==> src/rtl/fp_to_gp_wb_buffer.sv <==
// Result FIFO between the FP-to-GP unit and the writeback arbiter.
// Decouples unit retirement from arbiter grants; no ack-to-ack path.
module fp_to_gp_wb_buffer #(
  parameter int DEPTH = 2,
  parameter int ID_W  = 3,
  parameter int CNT_W = $clog2(DEPTH + 1)
) (
  input  logic             clk,
  input  logic             rst,
  input  logic             in_done,
  input  logic [ID_W-1:0]  in_id,
  input  logic [31:0]      in_rd,
  output logic             in_ack,
  output logic             out_done,
  output logic [ID_W-1:0]  out_id,
  output logic [31:0]      out_rd,
  input  logic             out_ack,
  output logic [CNT_W-1:0] occupancy
);

  localparam int PTR_W = (DEPTH > 1) ? $clog2(DEPTH) : 1;
  localparam logic [PTR_W-1:0] LAST = PTR_W'(DEPTH - 1);
  localparam logic [CNT_W-1:0] FULL = CNT_W'(DEPTH);

  logic [ID_W-1:0]  idMem [DEPTH];
  logic [31:0]      rdMem [DEPTH];
  logic [PTR_W-1:0] wrPtr;
  logic [PTR_W-1:0] rdPtr;
  logic             pushEn;
  logic             popEn;

  function automatic logic [PTR_W-1:0] nextPtr(
    input logic [PTR_W-1:0] p
  );
    return (p == LAST) ? '0 : p + 1'b1;
  endfunction

  // Full check uses registered occupancy only, so out_ack never reaches in_ack.
  assign in_ack   = in_done && (occupancy != FULL);
  assign out_done = (occupancy != '0);
  assign pushEn   = in_ack;
  assign popEn    = out_done && out_ack;
  assign out_id   = idMem[rdPtr];
  assign out_rd   = rdMem[rdPtr];

  always_ff @(posedge clk) begin
    if (pushEn) begin
      idMem[wrPtr] <= in_id;
      rdMem[wrPtr] <= in_rd;
    end
  end

  always_ff @(posedge clk or negedge rst) begin
    if (!rst) begin
      wrPtr     <= '0;
      rdPtr     <= '0;
      occupancy <= '0;
    end else begin
      if (pushEn) wrPtr <= nextPtr(wrPtr);
      if (popEn)  rdPtr <= nextPtr(rdPtr);
      unique case ({pushEn, popEn})
        2'b10:   occupancy <= occupancy + CNT_W'(1);
        2'b01:   occupancy <= occupancy - CNT_W'(1);
        default: occupancy <= occupancy;
      endcase
    end
  end

`ifndef SYNTHESIS
  always @(posedge clk) begin
    if (rst) begin
      assert (occupancy <= FULL)
        else $error("occupancy above DEPTH");
      assert (!(popEn && occupancy == '0))
        else $error("occupancy underflow");
      assert (!(in_ack && !in_done))
        else $error("in_ack without in_done");
    end
  end
`endif

endmodule

==> config.mk <==
export PLATFORM = asap7
export DESIGN_NAME = fp_to_gp_wb_buffer
export DESIGN_NICKNAME = d
export VERILOG_FILES = /design/src/rtl/fp_to_gp_wb_buffer.sv
export SDC_FILE = /design/constraint.sdc
export NUM_CORES = 1
export LEC_CHECK = 0
export BUFFER_PORTS_ARGS = -buffer_cell BUFx4_ASAP7_75t_R
export CORE_MARGIN = 1
export CORE_UTILIZATION = 25
export CORNER = BC
export CTS_CLUSTER_SIZE = 16
export DETAILED_ROUTE_END_ITERATION = 7
export PLACE_DENSITY_LB_ADDON = 0.2
export SLEW_MARGIN = 20
export SYNTH_ARGS = -nofsm -noshare
export SYNTH_HDL_FRONTEND = slang
export SYNTH_SLANG_ARGS = --single-unit
==> constraint.sdc <==
# times in ps, capacitances in fF
create_clock -name clk -period 300 [get_ports clk]
set_input_delay 30 -clock clk [delete_from_list [all_inputs] [get_ports clk]]
set_output_delay 30 -clock clk [all_outputs]
set_load 1 [all_outputs]
==> summary.md <==
| Metric | Value |
|---|---|
| Routed Wire Length | `875 µm` |
| CP top delay family | `buffers and inverters` |
| Initial DRC count | `37` |
| Chip height | `15.9 µm` |
| Avg Cell Area, Syn | `0.132 µm²` |
| Status | `finished clean` |
| Grt total ovfl | `0` |
| Leak | `36.5 nW` |
| Period utilization | `77.3%` |
| TritonRoute pass-1 iters | `4` |
| Sum of negative setup slack | `0 ps` |
| ANT nets after route | `0` |
| Final Total Pwr | `2.26 mW` |
| Final hold vios | `0` |
| Maxcap violations | `0` |
| CP cell instances | `BUFx3, NAND2x1, OA21x2, BUFx4` |
| Synthesized flop and latch total | `74` |
| Register area share after synthesis | `45.5%` |
| Critical path data arrival time | `202 ps` |
| Worst r2r src | `occupancy[1]` |
| RSZ-0062 raised after global routing | `no` |
| Mapped Area | `48.2 µm²` |
| Grt M3 use | `7.70%` |
| Hold WS | `4.42 ps` |
| Cts bufs inserted | `9` |
| Post-synth top area share | `42.3%` |
| Port bufs | `77` |
| Hold path start | `in_rd[0]` |
| FILL cells | `894` |
| Via count | `3173` |
| Post-synth top cells | `NAND2x1 (71), OA21x2 (71), DFFHQNx1 (70)` |
| Tmin final | `232 ps` |
| Pin count of the biggest net entering global routing | `39` |
| HPWL after detailed placement | `608 µm` |
| Clk_skew | `2.40 ps` |
| Critical-path maximum fanout | `33` |
| Max Buffers Root-to-Sink | `2` |
| Gr busiest metal | `M2` |
| Vias per inst | `5.46` |
| Slowest CP cell | `DFFASRHQNx1` |
| CTS Root Cell | `BUFx4` |
| Hold depth | `2` |
| H-tree depth | `3` |
| Clock Latency Late Sink | `46 ps` |
| Routed WL per cell | `1.51 µm` |
| Syn Inst Count | `364` |
| Final Slew Violations | `0` |
| Slew headroom | `67.8%` |
| Routing usage on M4 | `3.12%` |
| Worst min path class | `input pin to flop` |
| Die W | `15.9 µm` |
| WP buf/inv | `2` |
| Layout net count | `513` |
| GPL Wtd Cong | `0.516` |
| CORE AREA | `190 µm²` |
| Yosys warns | `1` |
| Peak per-stage delay on the critical path | `44 ps` |
| Initial core utilization | `25.3%` |
| Cell variety after synth | `22` |
| Worst setup SP type | `flop` |
| Slew @ Worst Pin | `103 ps` |
| Vias in the first global route | `3059` |
| Worst EP required | `270 ps` |
| Synthesis-to-finish area growth | `27.7%` |
| Io pins | `78` |
| Post-CTS sizing | `0` |
| CTS tree | `built` |
| Area leader, netlist | `DFFHQNx1` |
| Fraction of registers with async set/reset | `5.41%` |
| Worst setup EP type | `output port` |
| Pwr Density | `36700 nW/µm²` |
| Antenna Cells | `0` |
| Global Route Usage Sum | `4.60%` |
| Std-Cell Rows | `51` |
| Hold Path End | `rdMem[1][0]` |
| R2r setup slk | `92 ps` |
| Max Freq | `4310 MHz` |
| Wire length of the first global-routing pass | `1.44 mm` |
| Worst vdd ir | `0.00542 V` |
| Synth Flop Type | `DFFHQNx1` |
| Sink Count | `74` |
| Full die area | `252 µm²` |
| Post-route DRC | `0` |
| Kind of critical path | `flop to output port` |
| M2 GRT Util | `10.3%` |
| Worst reg2reg path endpoint | `rdMem[1][2]` |
| Worst Reg-to-Reg Cells | `4` |
| Worst-path clk slew | `17 ps` |
| Top cells by area, synth | `DFFHQNx1 (42%), OA21x2 (15%), NAND2x1 (13%)` |
| Fraction of layout cells with a size suffix above 1 | `52.4%` |
| # setup viols final | `0` |
[what timing repair did]
| action | in CTS | in global routing |
|---|---|---|
| hold buffers | 13 | 24 |
| setup buffers | 0 | 0 |
| hold endpoints to repair | 19 | 48 |
[per-stage QoR]
step	setup slack (ps)	instances	util (%)	instance area, µm²
2_1_floorplan	145	367	-	48.3
3_3_place_gp	94.5	528	29.9	57.0
3_5_place_dp	92.6	528	29.9	57.0
4_1_cts	68.1	557	31.4	59.8
5_1_grt	57.1	581	32.3	61.6
6_report	68.0	581	32.3	61.6
[how the worst max path moves through the flow]
stage / from / to / slack [ps] / depth (start not counted)
after floorplan: occupancy[1] / rdMem[1][10] / 145 / 4
after global placement: occupancy[1] / idMem[1][1] / 95 / 4
after detailed placement: occupancy[1] / idMem[1][1] / 93 / 4
after CTS: rdPtr / out_rd[31] / 68 / 4
after global routing: rdPtr / out_rd[29] / 57 / 4
final: rdPtr / out_rd[28] / 68 / 4
[sequential cells by signal (all words and copies together), names as in the netlist]
register   cells
rdMem         64
idMem          6
occupancy      2
rdPtr          1
wrPtr          1
[layout by cell type (no fill, tap or decap), drive strengths merged]
cell / instances
BUF: 136
NAND2: 71
OA21: 71
DFFHQN: 70
INV: 39
AO21: 39
NOR2: 35
DFFASRHQN: 4
TIEHI: 4
OA211: 2
AND2: 2
XNOR2: 2
AO211: 1
OR3: 1
OAI21: 1
AND3: 1
[cells by family after synthesis]
logic type             share of synthesized area [%]
flip-flops                                      45.5
other                                         0.0907
AND/OR/NAND/NOR                                 20.0
buffers and inverters                           9.41
AO/OA/AOI/OAI                                   24.4
XOR/XNOR                                       0.665
[where the power goes]
part / total, mW / switching (mW) / internal, mW / leakage [nW]
combinational: 1.12 / 0.424 / 0.699 / 24.1
clock: 0.276 / 0.128 / 0.148 / 1.49
sequential: 0.858 / 0.147 / 0.711 / 11.0
[area by class of cell]
cell class | count | area (µm²) | area share, %
Tap cell | 102 | 2.97 | 4.83
Timing Repair Buffer | 120 | 11.1 | 18.1
Tie cell | 4 | 0.175 | 0.284
Sequential cell | 74 | 21.9 | 35.6
Multi-Input combinational cell | 226 | 21.7 | 35.2
Clock buffer | 16 | 1.88 | 3.05
Inverter | 39 | 1.78 | 2.89
[layer usage]
layer,vias up,wire [µm]
M5,0,40
M2,1632,377
M3,132,368
M6,0,0
M1,1366,-
M4,43,88
M7,-,0
Power figures use the tool's default switching activity.
